### config.mk
export PLATFORM = ihp-sg13g2
export DESIGN_NAME = svm_det_collect_flat
export DESIGN_NICKNAME = d
export VERILOG_FILES = /design/src/rtl/svm_det_collect_if.sv /design/src/rtl/svm_det_collect.sv /design/src/flat_wrapper.sv
export SDC_FILE = /design/constraint.sdc
export NUM_CORES = 1
export LEC_CHECK = 0
export BUFFER_PORTS_ARGS = -buffer_cell sg13g2_buf_1
export CORE_UTILIZATION = 61
export CTS_CLUSTER_SIZE = 7
export DETAILED_ROUTE_END_ITERATION = 12
export PLACE_DENSITY = 0.8
export SYNTH_ARGS = -nofsm -noshare
export SYNTH_HDL_FRONTEND = slang
export SYNTH_SLANG_ARGS = --single-unit
### constraint.sdc
create_clock -name clk -period 2.7 [get_ports clk]
set_input_delay 0.54 -clock clk [delete_from_list [all_inputs] [get_ports clk]]
set_output_delay 0.54 -clock clk [all_outputs]
set_load 0.01 [all_outputs]
### src/rtl/svm_det_collect_if.sv
// Bundles the score-in stream, detection readout stream and per-frame results of svm_det_collect.
// slave is the collector's view; master is the view of whoever drives scores and drains detections.
interface svm_det_collect_if #(
  parameter int SW_W  = 11,
  parameter int FEA_W = 12,
  parameter int CNT_W = 11
);
  logic             i_valid;
  logic [SW_W-1:0]  i_sw_id;
  logic [FEA_W-1:0] i_score;
  logic [FEA_W-1:0] thr;

  logic             o_valid;
  logic             o_ready;
  logic [SW_W-1:0]  o_sw_id;
  logic [FEA_W-1:0] o_score;

  logic             frame_done;
  logic [CNT_W-1:0] frm_det_cnt;
  logic             frm_best_valid;
  logic [SW_W-1:0]  frm_best_sw_id;
  logic [FEA_W-1:0] frm_best_score;
  logic             frm_overflow;
  logic             seq_err;

  modport slave (
    input  i_valid, i_sw_id, i_score, thr, o_ready,
    output o_valid, o_sw_id, o_score,
    output frame_done, frm_det_cnt, frm_best_valid, frm_best_sw_id, frm_best_score,
    output frm_overflow, seq_err
  );

  modport master (
    output i_valid, i_sw_id, i_score, thr, o_ready,
    input  o_valid, o_sw_id, o_score,
    input  frame_done, frm_det_cnt, frm_best_valid, frm_best_sw_id, frm_best_score,
    input  frm_overflow, seq_err
  );
endinterface

### src/rtl/svm_det_collect.sv
// Thresholds SVM window scores, queues detections in a FWFT FIFO (push-to-valid latency 1, drops when full
// without a same-cycle pop; no backpressure on the score input) and publishes per-frame count/best/overflow.
module svm_det_collect #(
  parameter int SW_W       = 11,
  parameter int FEA_W      = 12,
  parameter int N_SW       = 1200,
  parameter int FIFO_DEPTH = 16,
  parameter int CNT_W      = 11
) (
  input logic              clk,
  input logic              rst,
  svm_det_collect_if.slave bus
);

  localparam int              AW      = $clog2(FIFO_DEPTH);
  localparam logic [SW_W-1:0] LAST_ID = SW_W'(N_SW - 1);
  localparam logic [CNT_W-1:0] CNT_MAX = '1;
  localparam logic [AW:0]     FULL_CNT = (AW + 1)'(FIFO_DEPTH);

  typedef enum logic {IDLE, RUN} state_e;

  typedef struct packed {
    logic [SW_W-1:0]  sw_id;
    logic [FEA_W-1:0] score;
  } det_t;

  state_e           state_q, state_d;
  logic [SW_W-1:0]  exp_q, exp_d;
  logic [FEA_W-1:0] thr_r_q, thr_r_d;
  logic [CNT_W-1:0] cnt_q, cnt_d;
  logic             best_vld_q, best_vld_d;
  logic [SW_W-1:0]  best_id_q, best_id_d;
  logic [FEA_W-1:0] best_score_q, best_score_d;
  logic             ovf_q, ovf_d;
  logic             seq_err_q, seq_err_d;

  logic             frame_done_q;
  logic [CNT_W-1:0] frm_cnt_q;
  logic             frm_best_vld_q;
  logic [SW_W-1:0]  frm_best_id_q;
  logic [FEA_W-1:0] frm_best_score_q;
  logic             frm_ovf_q;

  det_t             mem_q [FIFO_DEPTH];
  logic [AW-1:0]    wr_ptr_q, rd_ptr_q;
  logic [AW:0]      count_q;
  det_t             head;

  logic             start, accept, det, frame_end;
  logic             push, pop, full;
  logic [FEA_W-1:0] thr_use;

  assign full = (count_q == FULL_CNT);
  assign pop  = bus.o_valid && bus.o_ready;
  assign push = det && (!full || pop);

  always_comb begin
    state_d      = state_q;
    exp_d        = exp_q;
    thr_r_d      = thr_r_q;
    cnt_d        = cnt_q;
    best_vld_d   = best_vld_q;
    best_id_d    = best_id_q;
    best_score_d = best_score_q;
    ovf_d        = ovf_q;
    seq_err_d    = seq_err_q;
    frame_end    = 1'b0;
    det          = 1'b0;
    thr_use      = thr_r_q;

    start  = bus.i_valid && (bus.i_sw_id == '0);
    accept = bus.i_valid && ((state_q == RUN) || start);

    // Index 0 opens a frame from IDLE and also restarts a frame in progress.
    if (start) begin
      thr_use      = bus.thr;
      thr_r_d      = bus.thr;
      cnt_d        = '0;
      best_vld_d   = 1'b0;
      best_id_d    = '0;
      best_score_d = '0;
      ovf_d        = 1'b0;
    end

    if (accept) begin
      if ((state_q == RUN) && !start && (bus.i_sw_id != exp_q)) begin
        seq_err_d = 1'b1;
      end
      exp_d = bus.i_sw_id + 1'b1;
      det   = $signed(bus.i_score) > $signed(thr_use);
      if (bus.i_sw_id == LAST_ID) begin
        frame_end = 1'b1;
        state_d   = IDLE;
      end else begin
        state_d   = RUN;
      end
    end

    if (det) begin
      if (cnt_d != CNT_MAX) begin
        cnt_d = cnt_d + 1'b1;
      end
      if (!best_vld_d || ($signed(bus.i_score) > $signed(best_score_d))) begin
        best_vld_d   = 1'b1;
        best_id_d    = bus.i_sw_id;
        best_score_d = bus.i_score;
      end
      if (full && !pop) begin
        ovf_d = 1'b1;
      end
    end
  end

  always_ff @(posedge clk) begin
    if (!rst) begin
      state_q          <= IDLE;
      exp_q            <= '0;
      thr_r_q          <= '0;
      cnt_q            <= '0;
      best_vld_q       <= 1'b0;
      best_id_q        <= '0;
      best_score_q     <= '0;
      ovf_q            <= 1'b0;
      seq_err_q        <= 1'b0;
      frame_done_q     <= 1'b0;
      frm_cnt_q        <= '0;
      frm_best_vld_q   <= 1'b0;
      frm_best_id_q    <= '0;
      frm_best_score_q <= '0;
      frm_ovf_q        <= 1'b0;
      wr_ptr_q         <= '0;
      rd_ptr_q         <= '0;
      count_q          <= '0;
    end else begin
      state_q      <= state_d;
      exp_q        <= exp_d;
      thr_r_q      <= thr_r_d;
      cnt_q        <= cnt_d;
      best_vld_q   <= best_vld_d;
      best_id_q    <= best_id_d;
      best_score_q <= best_score_d;
      ovf_q        <= ovf_d;
      seq_err_q    <= seq_err_d;
      frame_done_q <= frame_end;
      // Published values include the last window's own contribution.
      if (frame_end) begin
        frm_cnt_q        <= cnt_d;
        frm_best_vld_q   <= best_vld_d;
        frm_best_id_q    <= best_id_d;
        frm_best_score_q <= best_score_d;
        frm_ovf_q        <= ovf_d;
      end
      if (push) begin
        wr_ptr_q <= wr_ptr_q + 1'b1;
      end
      if (pop) begin
        rd_ptr_q <= rd_ptr_q + 1'b1;
      end
      case ({push, pop})
        2'b10:   count_q <= count_q + 1'b1;
        2'b01:   count_q <= count_q - 1'b1;
        default: count_q <= count_q;
      endcase
    end
  end

  always_ff @(posedge clk) begin
    if (push) begin
      mem_q[wr_ptr_q] <= '{sw_id: bus.i_sw_id, score: bus.i_score};
    end
  end

  // Storage is not reset, so the head is masked to keep the outputs at 0 while empty.
  assign head           = mem_q[rd_ptr_q];
  assign bus.o_valid    = (count_q != '0);
  assign bus.o_sw_id    = bus.o_valid ? head.sw_id : '0;
  assign bus.o_score    = bus.o_valid ? head.score : '0;

  assign bus.frame_done     = frame_done_q;
  assign bus.frm_det_cnt    = frm_cnt_q;
  assign bus.frm_best_valid = frm_best_vld_q;
  assign bus.frm_best_sw_id = frm_best_id_q;
  assign bus.frm_best_score = frm_best_score_q;
  assign bus.frm_overflow   = frm_ovf_q;
  assign bus.seq_err        = seq_err_q;

endmodule

### src/flat_wrapper.sv
// flat-port wrapper written by rule: the top's interface ports become plain ports
module svm_det_collect_flat 
#(
  parameter int SW_W       = 11,
  parameter int FEA_W      = 12,
  parameter int N_SW       = 1200,
  parameter int FIFO_DEPTH = 16,
  parameter int CNT_W      = 11
)
  (clk, rst, bus_i_valid, bus_i_sw_id, bus_i_score, bus_thr, bus_o_ready, bus_o_valid, bus_o_sw_id, bus_o_score, bus_frame_done, bus_frm_det_cnt, bus_frm_best_valid, bus_frm_best_sw_id, bus_frm_best_score, bus_frm_overflow, bus_seq_err);
  svm_det_collect_if #(.SW_W(SW_W), .FEA_W(FEA_W), .CNT_W(CNT_W)) bus_i ();
  input logic clk;
  input logic rst;
  input wire logic [$bits(bus_i.i_valid)-1:0] bus_i_valid;
  input wire logic [$bits(bus_i.i_sw_id)-1:0] bus_i_sw_id;
  input wire logic [$bits(bus_i.i_score)-1:0] bus_i_score;
  input wire logic [$bits(bus_i.thr)-1:0] bus_thr;
  input wire logic [$bits(bus_i.o_ready)-1:0] bus_o_ready;
  output wire logic [$bits(bus_i.o_valid)-1:0] bus_o_valid;
  output wire logic [$bits(bus_i.o_sw_id)-1:0] bus_o_sw_id;
  output wire logic [$bits(bus_i.o_score)-1:0] bus_o_score;
  output wire logic [$bits(bus_i.frame_done)-1:0] bus_frame_done;
  output wire logic [$bits(bus_i.frm_det_cnt)-1:0] bus_frm_det_cnt;
  output wire logic [$bits(bus_i.frm_best_valid)-1:0] bus_frm_best_valid;
  output wire logic [$bits(bus_i.frm_best_sw_id)-1:0] bus_frm_best_sw_id;
  output wire logic [$bits(bus_i.frm_best_score)-1:0] bus_frm_best_score;
  output wire logic [$bits(bus_i.frm_overflow)-1:0] bus_frm_overflow;
  output wire logic [$bits(bus_i.seq_err)-1:0] bus_seq_err;
  assign bus_i.i_valid = bus_i_valid;
  assign bus_i.i_sw_id = bus_i_sw_id;
  assign bus_i.i_score = bus_i_score;
  assign bus_i.thr = bus_thr;
  assign bus_i.o_ready = bus_o_ready;
  assign bus_o_valid = bus_i.o_valid;
  assign bus_o_sw_id = bus_i.o_sw_id;
  assign bus_o_score = bus_i.o_score;
  assign bus_frame_done = bus_i.frame_done;
  assign bus_frm_det_cnt = bus_i.frm_det_cnt;
  assign bus_frm_best_valid = bus_i.frm_best_valid;
  assign bus_frm_best_sw_id = bus_i.frm_best_sw_id;
  assign bus_frm_best_score = bus_i.frm_best_score;
  assign bus_frm_overflow = bus_i.frm_overflow;
  assign bus_seq_err = bus_i.seq_err;
  svm_det_collect #(.SW_W(SW_W), .FEA_W(FEA_W), .N_SW(N_SW), .FIFO_DEPTH(FIFO_DEPTH), .CNT_W(CNT_W)) u_core (.clk(clk), .rst(rst), .bus(bus_i));
endmodule
==> flow_summary_export.csv, run 1 <==
group,metric,value,unit
run_status,status,"finished with violations",
run_status,violations,"max-fanout violations",
synth,ys_seq_area_frac,0.543,
sta,grt_setup_unrepaired,"false",
power,p_seq_frac,0.534,
drt,metal4_length,2290,um
cells_and_area,multi_input_area,17100,um^2
setup_path,required,2980,ps
placed_design,port_buffers,100,
sta,slew_headroom,0.840,
clock_tree,clkTransAtPathRegs,20,ps
cells_and_area,area_growth,21.7,%
clock_tree,numCtsBuffers,86,
sta,clock_skew,8.74,ps
clock_tree,cts_tree,"built",
sta,drv_fanout,1,
synth,synth.avg_cell_area,23.9,um^2
cells_and_area,nets,2615,
grt,grt_max_degree,17,
drt,drc_errors,0,
clock_tree,clock_sinks,483,
clock_tree,cts_buffer_depth,3,
sta,fin_crit_sh,0.936,
drt,metal2_length,44300,um
grt,grt_pass1_wl,125000,um
cells_and_area,fin_area,53100,um^2
cells_and_area,n_fill_cell,2666,
grt,grt_antenna_before_repair,0,
sta,whs,287,ps
clock_tree,hold_buffers,0,
power,p_int,0.0154,W
clock_tree,worstSkewPairLatency,410,ps
setup_path,worst-r2r-cell-count,12,
drt,routed_wl,81800,um
floorplan,die_width,302,um
drt,wl_per_cell,31.6,um
synth,syn_area,43600,um^2
floorplan,die_y,302,um
sta,post-route-min-period,2530,ps
sta,slew_violations,0,
placed_design,place_worst_setup_slack,-221,ps
drt,vias,15700,
sta,timing.final.ws_setup,172,ps
grt,grt_overflow,0,
hold_path,hold_start,"u_core.bus.frm_best_score[2]",
sta,setup_viol,0,
setup_path,endpoint_kind,"register",
floorplan,row_count,70,
sta,fmax,0.396,GHz
clock_tree,htree_num_levels,4,
drt,ant_nets,0,
drt,maxUsedRoutingLayer,"Metal5",
setup_path,cp_max_fo,8,
grt,grt_pass1_vias,16700,
cells_and_area,seqCellArea,23700,um^2
power,p_sw_frac,0.160,
floorplan,io_pins,101,
power,clkPwrFrac,0.409,
placed_design,dp_cells,2488,
setup_path,r2r_start,"u_core.thr_r_q[8]",
power,combPwrFrac,0.056,
floorplan,start_util,0.618,
placed_design,dpl.hpwl,61300,um
placed_design,gp_congestion,0.533,
setup_path,critPathLaunchType,"input pin",
setup_path,timing.rr.end,"u_core.mem_q[1][6]",
power,power.density,345,nW/um^2
clock_tree,clockRootBuffer,"buf_8",
drt,metal3_length,35100,um
grt,grt_usage,0.115,
floorplan,nWellTaps,0,
setup_path,arrival,2810,ps
drt,viasPerCell,6.07,
synth,ys_types,36,
cells_and_area,diodes,0,
setup_path,reg2reg_slack,660,ps
hold_path,hold_class,"register to register",
setup_path,worstSetupPathType,"input pin to register",
hold_path,min_to,"u_core.bus.frm_best_score[2]",
hold_path,min_path_cells,2,
power,irDropWorstVdd,6.15,mV
floorplan,core-area,70600,um^2
sta,hold_viol_final,0,
cells_and_area,stdcell_count,2585,
synth,yosys_warnings,1,
sta,worst_pin_slew,401,ps
placed_design,place_area,48700,um^2
power,p_sw,0.00293,W
run,cap_violations,0,
drt,drt_iter0_drc,820,
power,leakagePower,1510,nW
floorplan,die-area,91400,um^2
cells_and_area,drive_gt1_frac,0.0874,
synth,syn_inst,1826,
synth,ys_ff_latch,483,
drt,drtPass1Iterations,5,
-- power groups by stage --
| stage | sequential [W] | combinational (W) | clock (W) |
|---|---|---|---|
| final | 0.00978 | 0.00103 | 0.00750 |
| after global routing | 0.00978 | 0.00111 | 0.00777 |
| after CTS | 0.00978 | 0.00102 | 0.00751 |
| after detailed placement | 0.00986 | 0.00101 | 0 |
| after global placement | 0.00986 | 0.000993 | 0 |
| after floorplan | 0.00983 | 0.000759 | 0 |
-- per-stage QoR --
| stage | setup TNS, ps | total power (W) | util |
|---|---|---|---|
| 6_report | 0 | 0.0183 | 0.752 |
| 5_1_grt | 0 | 0.0187 | 0.752 |
| 4_1_cts | 0 | 0.0183 | 0.752 |
| 3_5_place_dp | -54660 | 0.0109 | 0.690 |
| 3_3_place_gp | -28190 | 0.0108 | 0.690 |
| 2_1_floorplan | 0 | 0.0106 | - |
-- cell usage after synthesis, drive strengths merged --
library cell | instances | area, um^2
and2 | 61 | 555
nand3 | 33 | 299
nand3b | 10 | 127
and3 | 6 | 76.2
dfrbpq | 483 | 23700
nor2 | 94 | 682
or2 | 8 | 72.6
a22oi | 16 | 174
tiehi | 1 | 7.26
xnor2 | 27 | 392
a21o | 4 | 50.8
buf | 212 | 2600
nand4 | 28 | 305
or3 | 4 | 50.8
a221oi | 10 | 145
or4 | 2 | 29.0
xor2 | 8 | 116
nand2b | 15 | 142
inv | 47 | 256
nor2b | 14 | 127
a21oi | 57 | 517
nor4 | 7 | 131
mux4 | 111 | 4230
nand2 | 71 | 515
nor3 | 15 | 143
and4 | 6 | 87.1
o21ai | 56 | 508
mux2 | 420 | 7620
-- routing by layer --
metal / GRT usage / up-vias
Metal2: 0.291 / 7302
Metal1: - / 8032
Metal3: 0.179 / 346
Metal4: 0.00227 / 2
Metal5: 0 / -
-- worst max path at each step --
stage | from | endpoint
final | bus_i_sw_id[0] | u_core.mem_q[1][6]
after global routing | bus_i_sw_id[0] | u_core.mem_q[0][6]
after CTS | u_core.count_q[0] | bus_o_sw_id[7]
after detailed placement | bus_i_sw_id[9] | u_core.mem_q[0][0]
after global placement | bus_i_sw_id[1] | u_core.mem_q[0][0]
after floorplan | bus_i_sw_id[9] | u_core.mem_q[5][10]
-- critical path: stages --
cell and delay [ps]:
buf_1 70, nor4_2 160, nand4_1 190, buf_4 150
buf_8 90, mux2_1 170, xnor2_1 120, nand2b_2 70
nand3b_1 110, a22oi_1 220, and2_2 190, buf_1 90
nand4_1 200, buf_2 150, buf_4 110, mux2_1 160
-- registers in the layout, summed over array words and instances (netlist names), 4 cells and up, named ones only --
name                       flops
u_core.thr_r_q                12
u_core.rd_ptr_q                4
u_core.best_score_q           12
u_core.best_id_q              11
u_core.exp_q                  11
u_core.cnt_q                  11
u_core.mem_q                 368
u_core.bus.frm_best_score     12
u_core.bus.frm_best_sw_id     11
u_core.bus.frm_det_cnt        11
u_core.wr_ptr_q                4
u_core.count_q                 5
-- cells by family (layout without fill, tap and decap cells) --
family,after synthesis,in the layout,share of synthesized area
muxes,531,531,0.272
and+or+nand+nor,374,374,0.0766
DFF,483,483,0.543
buffers and inverters,259,536,0.0654
xor gates and xnor gates,35,35,0.0116
AOI/OAI and AO/OA,143,143,0.0320
other,1,483,0.000166
-- final cells by class --
class,count,share of cell area
clock buffers,97,0.0825
multi-input cells,1083,0.322
tie cells,483,0.0660
flip-flops and latches,483,0.446
repair buffers,392,0.0790
inverters,47,0.00482
-- cells in the final DEF (no fill, tap or decap), types with 2 or more instances in the layout --
| cell | count |
|---|---|
| nor4_2 | 5 |
| a221oi_1 | 10 |
| a22oi_1 | 16 |
| and3_1 | 6 |
| or4_1 | 2 |
| xor2_1 | 8 |
| xnor2_1 | 27 |
| tiehi | 483 |
| nand3b_1 | 10 |
| o21ai_1 | 56 |
| nand4_1 | 28 |
| buf_2 | 43 |
| nor2b_1 | 14 |
| nor3_1 | 14 |
| buf_8 | 39 |
| or3_1 | 4 |
| buf_16 | 108 |
| buf_4 | 27 |
| buf_1 | 272 |
| nand3_1 | 33 |
| nand2b_1 | 14 |
| mux4_1 | 111 |
| or2_1 | 8 |
| nand2_1 | 71 |
| dfrbpq_1 | 483 |
| mux2_1 | 420 |
| and4_1 | 6 |
| a21o_1 | 4 |
| inv_1 | 47 |
| a21oi_1 | 57 |
| nor2_1 | 93 |
| and2_1 | 60 |
| nor4_1 | 2 |
-- timing repair --
| item | CTS | global route |
|---|---|---|
| setup buffers | 0 | 0 |
| setup endpoints to repair | 0 | 1 |
| resized for setup | 0 | 1 |
Power figures use the tool's default switching activity.
==> inputs of run 2 (changes only) <==
Settings changed: PLACE_DENSITY 0.8 to 0.83.
==> run 2 against run 1 <==
Compared with the run above:
- the run still ends with max-fanout violations unresolved
- sequential power barely moved
- die area is the same
- total power is 0.14% lower
- largest cell class unchanged
==> flow_summary_export.csv, run 2 (synthesis results as in run 1) <==
group,metric,value,unit
sta,setup_viol,0,
hold_path,hold_class,"register to register",
grt,grt_overflow,0,
sta,drv_fanout,1,
clock_tree,clock_sinks,483,
run_status,violations,"max-fanout violations",
power,irDropWorstVdd,11.7,mV
power,combPwrFrac,0.055,
power,power,0.0183,W
sta,hold_viol_final,0,
clock_tree,hold_buffers,0,
setup_path,timing.rr.end,"u_core.mem_q[2][8]",
power,clkPwrFrac,0.410,
clock_tree,htree_num_levels,4,
grt,grt_usage,0.114,
cells_and_area,regMostFlops,"u_core.mem_q",
setup_path,arrival,2810,ps
setup_path,worstSetupPathType,"input pin to register",
power,power.density,342,nW/um^2
cells_and_area,drive_gt1_frac,0.0870,
sta,worst_pin_slew,365,ps
power,p_sw_frac,0.159,
placed_design,gp_congestion,0.518,
grt,grt_antenna_before_repair,0,
power,leakagePower,1520,nW
hold_path,min_to,"u_core.bus.frm_best_score[1]",
placed_design,dpl.hpwl,59100,um
cells_and_area,nets,2606,
floorplan,nWellTaps,0,
setup_path,critPathLaunchType,"input pin",
drt,viasPerCell,6.10,
setup_path,reg2reg_slack,710,ps
power,p_int,0.0154,W
floorplan,die_y,302,um
floorplan,die_width,302,um
cells_and_area,largest_reg_flops,368,
setup_path,required,2980,ps
cells_and_area,final_cell_mix,"483 x dfrbpq_1, 483 x tiehi, 420 x mux2_1",
setup_path,endpoint_kind,"register",
setup_path,worst-r2r-cell-count,11,
sta,fmax,0.396,GHz
run_status,status,"finished with violations",
floorplan,io_pins,101,
clock_tree,clkTransAtPathRegs,20,ps
clock_tree,numCtsBuffers,86,
power,p_seq_frac,0.535,
sta,slew_violations,0,
floorplan,die-area,91400,um^2
clock_tree,cts_tree,"built",
clock_tree,cts_buffer_depth,3,
drt,drtPass1Iterations,5,
setup_path,r2r_start,"u_core.thr_r_q[8]",
sta,grt_setup_unrepaired,"false",
setup_path,cp_max_fo,8,
grt,grt_pass1_wl,125000,um
grt,grt_pass1_vias,17100,
placed_design,port_buffers,100,
clock_tree,clockRootBuffer,"buf_8",
floorplan,row_count,70,
hold_path,hold_start,"u_core.bus.frm_best_score[1]",
hold_path,min_path_cells,2,
drt,drt_iter0_drc,750,
drt,vias,15700,
cells_and_area,area_growth,22.5,%
cells_and_area,diodes,0,
sta,clock_skew,5.82,ps
sta,fin_crit_sh,0.936,
drt,drc_errors,0,
floorplan,start_util,0.618,
sta,post-route-min-period,2530,ps
drt,routed_wl,80400,um
sta,slew_headroom,0.854,
sta,tns,0,ps
drt,ant_nets,0,
floorplan,core-area,70600,um^2
run,cap_violations,0,
clock_tree,worstSkewPairLatency,410,ps
drt,wl_per_cell,31.2,um
power,p_sw,0.00291,W
grt,grt_max_degree,17,
[run 2: cell types whose count changed in the layout (fill, tap and decap cells not counted), sizes merged]
cell / previous run / this run
buf: 489 / 480
[run 2: worst max-delay path by stage]
| stage | start | to | slack (ps) |
|---|---|---|---|
| after floorplan | bus_i_sw_id[9] | u_core.mem_q[5][10] | 160 |
| after global placement | bus_i_sw_id[1] | u_core.mem_q[10][18] | -230 |
| after detailed placement | bus_i_sw_id[9] | u_core.mem_q[10][18] | -300 |
| after CTS | u_core.count_q[1] | bus_o_score[3] | 90 |
| after global routing | bus_i_sw_id[1] | u_core.mem_q[2][8] | 20 |
| final | bus_i_sw_id[9] | u_core.mem_q[2][8] | 170 |
[run 2: worst max-delay path: stages]
cell,delay (ps)
buf_1,80
nor4_2,160
nand4_1,250
buf_8,150
buf_8,90
mux2_1,160
or2_1,80
nand4_1,150
or2_1,150
a22oi_1,130
nand3_1,110
buf_2,140
nor4_2,210
buf_2,220
mux2_1,200
[run 2: layout make-up]
| type | instances | area, um^2 |
|---|---|---|
| sequential | 483 | 23700 |
| fill | 2547 | 17200 |
| multi-input combinational | 1083 | 17100 |
| timing repair buffer | 383 | 4510 |
| clock buffer | 97 | 4380 |
| tie | 483 | 3510 |
| inverter | 47 | 258 |
[run 2: power groups by stage]
stage	sequential, W	clock (W)	combinational, W
floorplan	0.00983	0	0.000759
global placement	0.00986	0	0.000971
detailed placement	0.00986	0	0.000982
CTS	0.00979	0.00751	0.000992
global route	0.00979	0.00778	0.00109
finish	0.00979	0.00749	0.00101
[run 2: layer usage]
layer / track usage / wire length [um] / vias to the layer above
Metal3: 0.176 / 34200 / 358
Metal2: 0.288 / 44100 / 7377
Metal4: 0.00315 / 2140 / 4
Metal5: 0 / 25 / -
Metal1: - / - / 7985
[run 2: through the flow]
stage | setup WS, ps | hold WS (ps) | area, um^2 | utilization | std cells
4_1_cts | 95.0 | 285 | 53400 | 0.756 | 2575
5_1_grt | 15.5 | 299 | 53400 | 0.756 | 2576
3_3_place_gp | -234 | 272 | 49000 | 0.694 | 2478
2_1_floorplan | 157 | 288 | 47100 | - | 2308
3_5_place_dp | -298 | 277 | 49000 | 0.694 | 2478
6_report | 174 | 283 | 53400 | 0.756 | 2576
[run 2: repair_timing]
| item | in CTS | in global routing |
|---|---|---|
| hold endpoints to repair | 0 | 0 |
| setup buffers | 0 | 1 |
| gates resized for setup | 1 | 1 |
| cloned | 0 | 0 |
| endpoints found under the setup margin | 2 | 25 |
